### src/rtl/result_readback.sv
// result_readback: walks RAM2 addresses 0..NUM_WORDS-1 once per start and
//   streams the words out on valid/ready, keeping a 32-bit running checksum.
// Latency: start sampled at edge 0, first RAM2_OE at edge 1, first out_valid
//   at edge 2; one word per cycle after that while out_ready stays high.
// Backpressure: a 2-entry skid FIFO holds the head word plus one more. Reads
//   are only issued when they are sure to fit, so in-flight data is never lost.
// Ports: clk/rst (sync, active high); start; RAM2_OE/RAM2_A/RAM2_Q read port
//   (RAM2_Q is sampled on the edge that ends the RAM2_OE cycle);
//   out_data/out_valid/out_ready/out_last stream; checksum; busy; finished.
module result_readback #(
  parameter int DATA_W    = 24,
  parameter int ADDR_W    = 20,
  parameter int NUM_WORDS = 4096
) (
  input  logic              clk,
  input  logic              rst,
  input  logic              start,
  output logic              RAM2_OE,
  output logic [ADDR_W-1:0] RAM2_A,
  input  logic [DATA_W-1:0] RAM2_Q,
  output logic [DATA_W-1:0] out_data,
  output logic              out_valid,
  input  logic              out_ready,
  output logic              out_last,
  output logic [31:0]       checksum,
  output logic              busy,
  output logic              finished
);

  typedef enum logic [1:0] {IDLE, READ, DRAIN, DONE} state_t;

  localparam logic [ADDR_W-1:0] LAST_ADDR = ADDR_W'(NUM_WORDS - 1);

  state_t              state, state_nxt;
  logic [ADDR_W-1:0]   rd_addr;
  logic                inflight;       // a read was issued last edge; RAM2_Q is its data
  logic                inflight_last;  // that read targets LAST_ADDR
  logic [DATA_W-1:0]   tail_data;      // second FIFO entry; the head lives in out_*
  logic                tail_last;
  logic                tail_valid;
  logic                last_acc;       // final word has been taken downstream
  logic                pop;
  logic                push;
  logic                issue;
  logic                begin_pass;
  logic [1:0]          occ;

  assign pop  = out_valid & out_ready;
  assign push = inflight;

  // Entries that will be occupied after this cycle's pop, counting the word
  // still on its way from RAM2. A new read is safe only if this is below 2.
  // pop implies out_valid, so the subtraction cannot underflow.
  assign occ = {1'b0, out_valid} + {1'b0, tail_valid} + {1'b0, inflight} - {1'b0, pop};

  always_comb begin
    state_nxt  = state;
    issue      = 1'b0;
    begin_pass = 1'b0;
    busy       = 1'b0;
    finished   = 1'b0;
    case (state)
      IDLE: begin
        if (start) begin
          begin_pass = 1'b1;
          state_nxt  = READ;
        end
      end
      READ: begin
        busy  = 1'b1;
        issue = (occ < 2'd2);
        if (issue && (rd_addr == LAST_ADDR)) state_nxt = DRAIN;
      end
      DRAIN: begin
        busy = 1'b1;
        if (!inflight && !out_valid && !tail_valid && last_acc) state_nxt = DONE;
      end
      DONE: begin
        finished = 1'b1;
        if (start) begin
          begin_pass = 1'b1;
          state_nxt  = READ;
        end
      end
      default: state_nxt = IDLE;
    endcase
  end

  always_ff @(posedge clk) begin
    if (rst) begin
      state         <= IDLE;
      rd_addr       <= '0;
      RAM2_OE       <= 1'b0;
      RAM2_A        <= '0;
      inflight      <= 1'b0;
      inflight_last <= 1'b0;
      out_data      <= '0;
      out_valid     <= 1'b0;
      out_last      <= 1'b0;
      tail_data     <= '0;
      tail_last     <= 1'b0;
      tail_valid    <= 1'b0;
      checksum      <= '0;
      last_acc      <= 1'b0;
    end else begin
      state    <= state_nxt;
      RAM2_OE  <= issue;
      inflight <= issue;

      if (issue) begin
        RAM2_A        <= rd_addr;
        rd_addr       <= rd_addr + ADDR_W'(1);
        inflight_last <= (rd_addr == LAST_ADDR);
      end

      // begin_pass only occurs with an empty FIFO, so it never races a pop.
      if (begin_pass) begin
        rd_addr  <= '0;
        checksum <= '0;
        last_acc <= 1'b0;
      end else if (pop) begin
        checksum <= checksum + 32'(out_data);
        if (out_last) last_acc <= 1'b1;
      end

      // Skid FIFO: head in out_*, second entry in tail_*.
      if (pop) begin
        if (tail_valid) begin
          out_data   <= tail_data;
          out_last   <= tail_last;
          out_valid  <= 1'b1;
          tail_valid <= push;
          tail_last  <= push && inflight_last;
          if (push) tail_data <= RAM2_Q;
        end else begin
          out_valid <= push;
          out_last  <= push && inflight_last;
          if (push) out_data <= RAM2_Q;
        end
      end else if (push) begin
        if (!out_valid) begin
          out_data  <= RAM2_Q;
          out_last  <= inflight_last;
          out_valid <= 1'b1;
        end else begin
          tail_data  <= RAM2_Q;
          tail_last  <= inflight_last;
          tail_valid <= 1'b1;
        end
      end
    end
  end

endmodule

### config.mk
export PLATFORM = ihp-sg13g2
export DESIGN_NAME = result_readback
export DESIGN_NICKNAME = d
export VERILOG_FILES = /design/src/rtl/result_readback.sv
export SDC_FILE = /design/constraint.sdc
export NUM_CORES = 1
export LEC_CHECK = 0
export ABC_AREA = 0
export BUFFER_PORTS_ARGS = -buffer_cell sg13g2_buf_1
export CAP_MARGIN = 20
export CORE_MARGIN = 25
export CORE_UTILIZATION = 58
export CTS_CLUSTER_DIAMETER = 120
export DETAILED_ROUTE_END_ITERATION = 12
export PLACE_DENSITY = 0.88
export SLEW_MARGIN = 10
export SYNTH_ARGS = -nofsm -noshare
export SYNTH_HDL_FRONTEND = slang
export SYNTH_SLANG_ARGS = --single-unit
export TNS_END_PERCENT = 20
### constraint.sdc
create_clock -name clk -period 3.2 [get_ports clk]
set_input_delay 0.64 -clock clk [delete_from_list [all_inputs] [get_ports clk]]
set_output_delay 0.64 -clock clk [all_outputs]
set_load 0.01 [all_outputs]
==> results of run 1 <==
==> cells by family (layout without fill, tap and decap cells) <==
group           count (synthesis)  count (layout)
simple gates                  425             425
mux                            26              26
buf+inv                        90             234
flops                         129             129
xor+xnor                       62              62
other cells                     1             129
compound gates                125             125
==> layer usage <==
layer	global-route usage	vias up	wire (microns)
Metal2	0.251	2899	15300
Metal1	-	3371	-
Metal3	0.121	198	10100
Metal4	0.00223	2	1190
Metal5	0	-	9
==> path summary, 6_finish.rpt <==
check,from,to,slack [ns]
setup / recovery,out_ready,rd_addr[19],0.93
setup reg to reg,out_data[5],checksum[28],0.97
hold reg to reg,last_acc,last_acc,0.29
hold / removal,last_acc,last_acc,0.29
==> worst reg2reg max path: stages (launching register included) <==
cell	delay [ns]
dfrbpq_1	0.25
a22oi_1	0.14
o21ai_1	0.10
a21oi_1	0.13
nand3_1	0.17
and3_2	0.16
o21ai_1	0.11
and4_1	0.29
a21oi_1	0.08
nor4_2	0.29
nor3_1	0.17
a21o_1	0.16
a21oi_1	0.06
==> through the flow <==
stage / power, mW / cells
finish: 4.52 / 1130
global route: 4.64 / 1130
CTS: 4.53 / 1130
detailed placement: 2.44 / 1080
global placement: 2.43 / 1080
floorplan: 2.38 / 986
==> cells in the mapped netlist (all sizes together), types with 7 or more instances <==
cell,n,share of area
nor2,138,0.077
nand2,132,0.073
dfrbpq,129,0.48
a21oi,77,0.054
buf,67,0.043
nor3,42,0.030
xnor2,40,0.044
o21ai,32,0.022
mux2,26,0.036
inv,23,0.0095
nand3,23,0.016
xor2,22,0.024
and2,18,0.012
nand4,13,0.011
or2,13,0.0090
nor4,10,0.0099
and4,9,0.0099
a221oi,8,0.0088
nand2b,8,0.0055
nand3b,8,0.0077
and3,7,0.0068
==> state kept, by name, indices dropped and copies added (netlist names) <==
signal and flops:
inflight 1, checksum 32, tail_valid 1, rd_addr 20, tail_last 1, inflight_last 1, out_valid 1, RAM2_A 20
last_acc 1, state 2, out_last 1, out_data 24, tail_data 24
==> layout make-up <==
type                            count  share of cell area
Inverter                           23             0.00773
Tie cell                          129              0.0578
Timing Repair Buffer              161              0.0723
Clock buffer                       49              0.0929
Sequential cell                   129               0.390
Clock inverter                      1            0.000336
Multi-Input combinational cell    638               0.379
==> cell usage in the layout, fill, tap and decap left out, drive strengths merged <==
cell type	instances
a22oi	4
and2	18
xor2	22
a221oi	8
nand2b	8
and3	7
a21o	4
nand2	132
nand3	23
or3	2
nand4	13
inv	24
buf	210
nand3b	8
nor4	10
dfrbpq	129
nor2b	2
tiehi	129
nor3	42
o21ai	32
or2	13
mux2	26
a21oi	77
nor2	138
and4	9
xnor2	40
==> power groups by stage <==
stage,Clock (mW),Combinational (mW),Sequential (mW)
floorplan,0,0.124,2.26
global placement,0,0.170,2.26
detailed placement,0,0.174,2.26
CTS,2.11,0.176,2.25
global route,2.19,0.202,2.25
finish,2.09,0.180,2.25
==> qor.csv, run 1 <==
stage,metric,value,unit
power,p_comb_frac,0.040,
logic_synthesis,postSynthCellCount,858,
clock_network,clock_path_buffers,3,
die,die_y,201,microns
logic_synthesis,syn_area,13100,sq um
cells_and_area,drive_above_1_share,0.0504,
sta,setup-tns-final,0,ns
clock_network,cts.reportedPaths.clkPinSlew,0.02,ns
sta,whs,0.292,ns
power,swShare,0.167,
die,coreArea,22100,sq um
critical_path,end_kind,flip-flop,
cells_and_area,multiInputGateArea,6130,sq um
global_routing,grt_pass1_vias,6304,
logic_synthesis,synth_ff_type,dfrbpq_1,
sta,tightest_slew,0.312,ns
power,p_switching,755,uW
power,cell_internal_pwr,3.76,mW
logic_synthesis,ys_seq_area_frac,0.481,
die,nWellTaps,0,
die,start_util,0.595,
critical_path,worstRegToRegCells,12,
power,peakVddDrop,5190,uV
route,antenna_left,0,
critical_path,cp.depth,13,
sta,fin_crit_sh,0.710,
route,dr_total_vias,6470,
global_routing,overflow,0,
clock_network,cts_setup_buffers,0,
critical_path,crit_arrival,2.52,ns
clock_network,cts-root-buf,buf_8,
power,leakage,463,nW
sta,fmax,440,MHz
sta,rsz0062_at_grt,false,
clock_network,insertion_delay,0.37,ns
global_routing,antenna_found_initial,0,
route,via_per_inst,5.73,
cells_and_area,seq_area,6320,sq um
logic_synthesis,synth_cell_types,34,
critical_path,critPathMaxStageDelay,0.25,ns
cells_and_area,final_core_utilization,0.733,
sta,report.final.slew_viol_count,0,
critical_path,worstSetupPathType,in -> reg,
sta,setup_viol,0,
die,std_cell_rows,39,
critical_path,crit_path_cell_trace,"buf_1, nand2b_1, a21oi_2, or2_1, nor3_2, and2_1, and4_1, and4_1, and4_1, and2_1, nand4_1, xor2_1, nor2_2",
logic_synthesis,synth_xor_area_frac,0.0685,
logic_synthesis,syn_area_per_cell,15.3,sq um
status,status,"complete, but fails checks",
clock_network,numCtsBuffers,49,
critical_path,cp_common_cell,and4_1,
placed_design,hpwl,19800,microns
placed_design,placed_area,14700,sq um
critical_path,cp-start-kind,primary input,
worst_hold_path,hold_class,reg -> reg,
logic_synthesis,ys_ff_latch,129,
route,wl_per_cell,23.5,microns
cells_and_area,syn_to_final_growth,23.2,%
power,power_density,279,nW/um^2
logic_synthesis,synth_comb_area_leader,simple AND/OR/NAND/NOR gates,
critical_path,path_buf_inv,1,
power,seq_power_share,0.498,
route,routed_wl,26600,microns
critical_path,crit_family,simple AND/OR/NAND/NOR gates,
clock_network,htree_levels,5,
placed_design,port_buffers,108,
power,clkPwrFrac,0.462,
die,die_width,201,microns
clock_network,cts_sinks,129,
placed_design,post-place-ws,0.583,ns
sta,layout_setup_ws,0.927,ns
route,drt-pass1-iter-count,5,
critical_path,critPathMaxFanout,6,
cells_and_area,layout.nets,1159,
logic_synthesis,synth-compound-area-share,0.0916,
worst_hold_path,worst_hold_path.num_cells,2,
clock_network,cts_tree,done,
critical_path,critical_path.slowest_cell,and4_1,
route,first_iter_violations,478,
global_routing,grt_start_max_net_pins,17,
clock_network,cts_resized,0,
route,drcViolationCount,0,
run,cap_violations,0,
sta,slew_headroom,0.875,
sta,drv_fanout,1,
die,dieArea,40200,sq um
global_routing,grt_pass1_wl,41200,microns
sta,hold_viol_final,0,
die,io_pins,109,
cells_and_area,nFillCells,987,
cells_and_area,diodes,0,
global_routing,grt_usage,0.0897,
logic_synthesis,synth-simple-area-share,0.270,
sta,period_minus_slack,2.27,ns
cells_and_area,stdcell_area,16200,sq um
logic_synthesis,muxShareOfSynthArea,0.0359,
placed_design,place_congestion,0.533,
critical_path,required,3.45,ns
clock_network,postCtsHoldBufs,0,
status,violations,max-fanout violations,
sta,fin_worst_skew,0.00725,ns
logic_synthesis,ys_warn_count,1,
Note: power is estimated with default switching activity, not from simulation.
==> run 2: changes to the inputs <==
--- a/config.mk
+++ b/config.mk
@@ -9,10 +9,10 @@
 export BUFFER_PORTS_ARGS = -buffer_cell sg13g2_buf_1
 export CAP_MARGIN = 20
 export CORE_MARGIN = 25
-export CORE_UTILIZATION = 58
+export CORE_UTILIZATION = 53
 export CTS_CLUSTER_DIAMETER = 120
 export DETAILED_ROUTE_END_ITERATION = 12
-export PLACE_DENSITY = 0.88
+export PLACE_DENSITY = 0.85
 export SLEW_MARGIN = 10
 export SYNTH_ARGS = -nofsm -noshare
 export SYNTH_HDL_FRONTEND = slang
==> constraint.sdc (replaced) <==
create_clock -name clk -period 1.9 [get_ports clk]
set_input_delay 0.38 -clock clk [delete_from_list [all_inputs] [get_ports clk]]
set_output_delay 0.38 -clock clk [all_outputs]
set_load 0.01 [all_outputs]
==> run 2 against run 1 <==
The run ends with max-fanout violations, negative setup slack unresolved. Power up 69%. Critical path depth up 2. Sequential cell count unchanged. Sequential power up 68%. Die area up 7.0%. Clock power up 68%. First-iteration DRC count up 9.4%. Highest routed layer unchanged.
==> qor.csv, run 2 (synthesis results as in run 1) <==
stage,metric,value,unit
status,status,"complete, but fails checks",
status,violations,"max-fanout violations, negative setup slack",
die,die_y,208,microns
route,wl_per_cell,23.4,microns
cells_and_area,stdcell_area,17100,sq um
critical_path,cp-start-kind,flip-flop,
die,coreArea,24300,sq um
critical_path,crit_path_cell_trace,"a22oi_1, o21ai_1, nand4_1, buf_1, nand4_1, and3_2, o21ai_1, and4_2, buf_2, a21oi_2, nor4_2, buf_2, nand3b_1, xor2_1, nor2_1",
route,via_per_inst,5.60,
clock_network,cts.reportedPaths.clkPinSlew,0.02,ns
clock_network,cts-root-buf,buf_8,
cells_and_area,top_register,checksum,
critical_path,r2r-start,checksum[1],
worst_hold_path,hold_class,in -> reg,
route,dr_total_vias,6927,
cells_and_area,multiInputGateArea,6230,sq um
worst_hold_path,worst_hold_path.num_cells,3,
critical_path,critical_path.slowest_cell,nor4_2,
power,p_comb_frac,0.046,
route,dr_wl_metal4,1780,microns
sta,hold_viol_final,0,
cells_and_area,finalNonFillerCells,1236,
global_routing,antenna_found_initial,0,
die,dieArea,43100,sq um
sta,slew_headroom,0.871,
power,p_switching,1.29,mW
placed_design,post-place-ws,-0.109,ns
critical_path,critPathMaxStageDelay,0.25,ns
placed_design,placed_area,15300,sq um
clock_network,cts_tree,done,
clock_network,cts_sinks,129,
sta,fin_worst_skew,0.0141,ns
power,seq_power_share,0.494,
critical_path,critPathMaxFanout,4,
sta,setup-tns-final,-2.84,ns
cells_and_area,diodes,0,
route,metal2_length,16000,microns
critical_path,rrSetupSlack,-0.23,ns
critical_path,crit_arrival,2.39,ns
cells_and_area,drive_above_1_share,0.0809,
sta,rsz0062_at_grt,true,
cells_and_area,syn_to_final_growth,30.1,%
run,cap_violations,0,
cells_and_area,nFillCells,1125,
cells_and_area,reg.largest.list,"checksum (32), out_data (24), tail_data (24)",
placed_design,place_congestion,0.535,
global_routing,overflow,0,
die,start_util,0.540,
power,cell_internal_pwr,6.35,mW
power,leakage,556,nW
route,drt-pass1-iter-count,5,
cells_and_area,final_cell_mix,"buf_1, nor2_1, nand2_1, tiehi, dfrbpq_1",
clock_network,numCtsBuffers,49,
power,swShare,0.169,
clock_network,clock_path_buffers,3,
sta,fmax,468,MHz
route,first_iter_violations,523,
sta,whs,0.195,ns
cells_and_area,layout_commonest_cell,buf_1,
power,finalPower,7.65,mW
sta,setup_viol,19,
route,dr_wl_metal3,11200,microns
clock_network,insertion_delay,0.37,ns
power,clkPwrFrac,0.460,
route,routed_wl,28900,microns
route,drcViolationCount,0,
sta,period_minus_slack,2.13,ns
placed_design,hpwl,21200,microns
worst_hold_path,hold_start,RAM2_Q[22],
sta,fin_crit_sh,1.12,
cells_and_area,largest_reg_flops,32,
clock_network,htree_levels,5,
placed_design,dpl.cell_count,1157,
critical_path,required,2.15,ns
worst_hold_path,min_to,tail_data[22],
critical_path,r2r-end,checksum[25],
global_routing,grt_start_max_net_pins,17,
sta,layout_setup_ws,-0.235,ns
die,die_width,208,microns
critical_path,worstSetupPathType,reg -> reg,
sta,drv_fanout,1,
placed_design,port_buffers,108,
sta,report.final.slew_viol_count,0,
critical_path,end_kind,flip-flop,
cells_and_area,final_core_utilization,0.703,
critical_path,worstRegToRegCells,15,
power,power_density,447,nW/um^2
global_routing,grt_pass1_wl,45000,microns
die,std_cell_rows,41,
cells_and_area,layout.nets,1265,
route,antenna_left,0,
global_routing,grt_usage,0.0904,
sta,tightest_slew,0.324,ns
die,nWellTaps,0,
power,peakVddDrop,13700,uV
cells_and_area,seq_area,6330,sq um
die,io_pins,109,
global_routing,grt_pass1_vias,6892,
[run 2: cell types whose count changed in the layout (fill, tap and decap cells not counted), moves of 5 or more]
cell | previous run | this run
dfrbpq_2 | 0 | 7
buf_1 | 160 | 248
dfrbpq_1 | 129 | 122
buf_2 | 1 | 19
a21oi_1 | 76 | 71
a21oi_2 | 1 | 6
[run 2: metal layers]
| layer | share of wire | up-vias | track usage |
|---|---|---|---|
| Metal5 | 0.000035 | - | 0 |
| Metal4 | 0.061 | 2 | 0.00818 |
| Metal3 | 0.39 | 283 | 0.126 |
| Metal2 | 0.55 | 3055 | 0.240 |
| Metal1 | - | 3587 | - |
[run 2: how the worst max path moves through the flow]
stage / startpoint / end / slack (ns) / cells after the start
CTS: checksum[1] / checksum[25] / -0.04 / 14
detailed placement: checksum[5] / checksum[19] / -0.11 / 12
finish: checksum[1] / checksum[25] / -0.23 / 15
global route: out_data[6] / checksum[25] / -0.34 / 16
floorplan: out_ready / rd_addr[19] / -0.21 / 17
global placement: out_ready / state[0] / -0.04 / 13
[run 2: cell type report]
class,instances,area share
flip-flops and latches,129,0.370
repair buffers,267,0.115
multi-input cells,638,0.364
inverters,23,0.00732
tie cells,129,0.0547
clock inverters,1,0.000318
clock buffers,49,0.0879
[run 2: power by group through the flow]
| stage | registers, mW | clock network, mW | logic [mW] |
|---|---|---|---|
| 5_1_grt | 3.78 | 3.67 | 0.392 |
| 4_1_cts | 3.77 | 3.53 | 0.340 |
| 3_5_place_dp | 3.80 | 0 | 0.331 |
| 3_3_place_gp | 3.80 | 0 | 0.323 |
| 6_report | 3.78 | 3.52 | 0.349 |
| 2_1_floorplan | 3.80 | 0 | 0.209 |
[run 2: repair_timing]
| action | 4_1_cts | 5_1_grt |
|---|---|---|
| pin swaps | 19 | 20 |
| endpoints found under the setup margin | 17 | 21 |
| setup buffers | 28 | 4 |
| cloned | 0 | 0 |
| resized for setup | 15 | 23 |
| hold buffers | 0 | 0 |
[run 2: worst max-delay path: cells and delay by family (launching register included)]
family / cells / cell delay (ns)
XOR/XNOR: 1 / 0.11
flip-flops: 1 / 0.19
AO/OA/AOI/OAI: 4 / 0.39
buffers and inverters: 3 / 0.33
AND/OR/NAND/NOR: 7 / 1.01
==> run 3: changes to the inputs <==
--- a/config.mk
+++ b/config.mk
@@ -5,14 +5,14 @@
 export SDC_FILE = /design/constraint.sdc
 export NUM_CORES = 1
 export LEC_CHECK = 0
-export ABC_AREA = 0
+export ABC_AREA = 1
 export BUFFER_PORTS_ARGS = -buffer_cell sg13g2_buf_1
 export CAP_MARGIN = 20
 export CORE_MARGIN = 25
-export CORE_UTILIZATION = 53
+export CORE_UTILIZATION = 52
 export CTS_CLUSTER_DIAMETER = 120
 export DETAILED_ROUTE_END_ITERATION = 12
-export PLACE_DENSITY = 0.85
+export PLACE_DENSITY = 0.84
 export SLEW_MARGIN = 10
 export SYNTH_ARGS = -nofsm -noshare
 export SYNTH_HDL_FRONTEND = slang
==> run 3 against run 2 <==
Worst setup slack improved by 0.016 ns. Via count fell by 4.2%. The flow still finishes with violations (max-fanout violations, negative setup slack). Critical path depth rose by 14. Sequential power rose by 5%. First-iteration DRC count fell by 21%. Sequential share of layout area rose by 1.7 points. Routed wire length fell by 8.1%. Clock skew fell by 0.0083 ns. Sequential cell count did not move. Power rose by 5.2%. Register-to-register slack improved by 0.02 ns.
==> qor.csv, run 3 <==
stage,metric,value,unit
status,status,"complete, but fails checks",
status,violations,"max-fanout violations, negative setup slack",
route,wl_per_cell,21.6,microns
power,finalPower,8.04,mW
global_routing,grt_start_max_net_pins,17,
global_routing,grt_busiest_layer,Metal2,
cells_and_area,largest_reg_flops,32,
clock_network,cts_tree,done,
run,cap_violations,0,
critical_path,critPathMaxFanout,3,
global_routing,grtUsagemetal2,0.229,
die,nWellTaps,0,
clock_network,insertion_delay,0.37,ns
global_routing,use_metal3,0.125,
route,drt-pass1-iter-count,5,
placed_design,place_congestion,0.519,
logic_synthesis,syn_area_per_cell,14.8,sq um
cells_and_area,nFillCells,1074,
die,die_width,203,microns
cells_and_area,top_register,checksum,
die,std_cell_rows,40,
sta,whs,0.235,ns
worst_hold_path,hold_class,in -> reg,
sta,period_minus_slack,2.12,ns
clock_network,cts.reportedPaths.clkPinSlew,0.02,ns
logic_synthesis,ys_warn_count,1,
sta,fin_worst_skew,0.00577,ns
cells_and_area,drive_above_1_share,0.0862,
critical_path,critical_path.slowest_cell,dfrbpq_2,
sta,fmax,472,MHz
global_routing,antenna_found_initial,0,
cells_and_area,final_core_utilization,0.708,
route,dr_total_vias,6637,
cells_and_area,diodes,0,
cells_and_area,syn_to_final_growth,33.8,%
clock_network,cts-root-buf,buf_8,
sta,slew_headroom,0.884,
route,antenna_left,0,
cells_and_area,reg.largest.list,"checksum (32), out_data (24), tail_data (24)",
critical_path,cp-start-kind,flip-flop,
sta,setup-tns-final,-1.72,ns
clock_network,cts_sinks,129,
sta,fin_crit_sh,1.12,
critical_path,end_kind,flip-flop,
route,first_iter_violations,412,
cells_and_area,layout_commonest_cell,buf_1,
sta,setup_viol,12,
power,leakage,523,nW
power,power_density,492,nW/um^2
cells_and_area,finalNonFillerCells,1229,
logic_synthesis,synth_ff_type,dfrbpq_1,
die,die_y,203,microns
sta,drv_fanout,1,
route,routed_wl,26600,microns
critical_path,crit_arrival,2.37,ns
sta,rsz0062_at_grt,true,
sta,tightest_slew,0.290,ns
placed_design,port_buffers,108,
sta,hold_viol_final,0,
die,coreArea,23100,sq um
global_routing,grt_pass1_vias,6394,
cells_and_area,final_cell_mix,"buf_1, tiehi, dfrbpq_1, inv_1, a21oi_1",
critical_path,required,2.15,ns
critical_path,cp_common_cell,nand2_2,
route,dr_wl_metal4,1030,microns
critical_path,critPathMaxStageDelay,0.20,ns
die,dieArea,41300,sq um
clock_network,postCtsHoldBufs,0,
clock_network,numCtsBuffers,49,
logic_synthesis,syn_area,12200,sq um
logic_synthesis,yosysTopAreaCell,dfrbpq_1,
logic_synthesis,yosysMostFrequentCell,dfrbpq_1,
global_routing,overflow,0,
critical_path,worstSetupPathType,reg -> reg,
logic_synthesis,postSynthCellCount,827,
global_routing,grt_pass1_wl,41600,microns
clock_network,htree_levels,5,
sta,layout_setup_ws,-0.219,ns
global_routing,grtUsagemetal4,0.00116,
clock_network,clock_path_buffers,3,
power,peakVddDrop,19700,uV
cells_and_area,layout.nets,1256,
placed_design,dpl.cell_count,1129,
route,dr_wl_metal3,10600,microns
logic_synthesis,ys_seq_area_frac,0.518,
die,start_util,0.529,
die,io_pins,109,
logic_synthesis,yosys-top-cells-area,"dfrbpq_1, a21oi_1, o21ai_1",
logic_synthesis,synth_cell_types,28,
logic_synthesis,synthTopCellsByCount,"dfrbpq_1, a21oi_1, inv_1",
sta,report.final.slew_viol_count,0,
logic_synthesis,synth_top_area_frac,0.518,
route,drcViolationCount,0,
route,metal2_length,14900,microns
logic_synthesis,ys_ff_latch,129,
global_routing,grt_usage,0.0859,
route,via_per_inst,5.40,
placed_design,hpwl,19800,microns
-- run 3: logic make-up (layout without fill, tap and decap cells) --
group                     count (synthesis)  in the layout  synth area share
and+or+nand+nor                         274            274             0.184
AOI/OAI and AO/OA                       235            235             0.186
buffers and inverters                   165            439            0.0845
DFF                                     129            129             0.518
xor gates and xnor gates                 23             23            0.0273
other                                     1            129          0.000594
-- run 3: worst paths after layout --
path	start	end	slack [ns]	cells past startpoint
setup / recovery	out_data[1]	checksum[23]	-0.22	29
setup reg to reg	out_data[1]	checksum[23]	-0.22	29
hold reg to reg	tail_data[9]	tail_data[9]	0.29	2
hold / removal	RAM2_Q[9]	tail_data[9]	0.24	3
-- run 3: through the flow --
step / instance area [sq um] / setup slack (ns)
floorplan: 13100 / -0.0236
global placement: 14400 / -0.102
detailed placement: 14400 / -0.167
CTS: 16300 / -0.133
global route: 16300 / -0.392
finish: 16300 / -0.219
-- run 3: power by group --
group | total (mW) | switching [mW] | internal (mW)
combinational | 0.565 | 0.383 | 0.182
clock | 3.51 | 1.01 | 2.50
sequential | 3.96 | 0.0644 | 3.90
-- run 3: timing repair --
| action | 4_1_cts | 5_1_grt |
|---|---|---|
| pin swaps | 8 | 4 |
| setup buffers | 46 | 11 |
| setup endpoints to repair | 10 | 15 |
| endpoints found under the hold margin | 0 | 0 |
| resized for setup | 10 | 12 |
-- run 3: cell type report --
class,instances,area [sq um],area share
flip-flops and latches,129,6330,0.387
multi-input cells,532,4920,0.301
repair buffers,264,1940,0.119
clock buffers,51,1520,0.0930
tie cells,129,936,0.0573
inverters,123,684,0.0419
clock inverters,1,5.44,0.000333
-- run 3: critical path, delay by kind of cell, from the launching register on --
kind / cells / cell delay [ns]
AND/OR/NAND/NOR: 25 / 1.53
AO/OA/AOI/OAI: 1 / 0.07
buffers and inverters: 3 / 0.20
flip-flops: 1 / 0.20
-- run 3: per-layer routing --
| metal | vias up | part of all wire |
|---|---|---|
| Metal2 | 2917 | 0.56 |
| Metal3 | 219 | 0.40 |
| Metal5 | - | 0.00075 |
| Metal1 | 3497 | - |
| Metal4 | 4 | 0.039 |
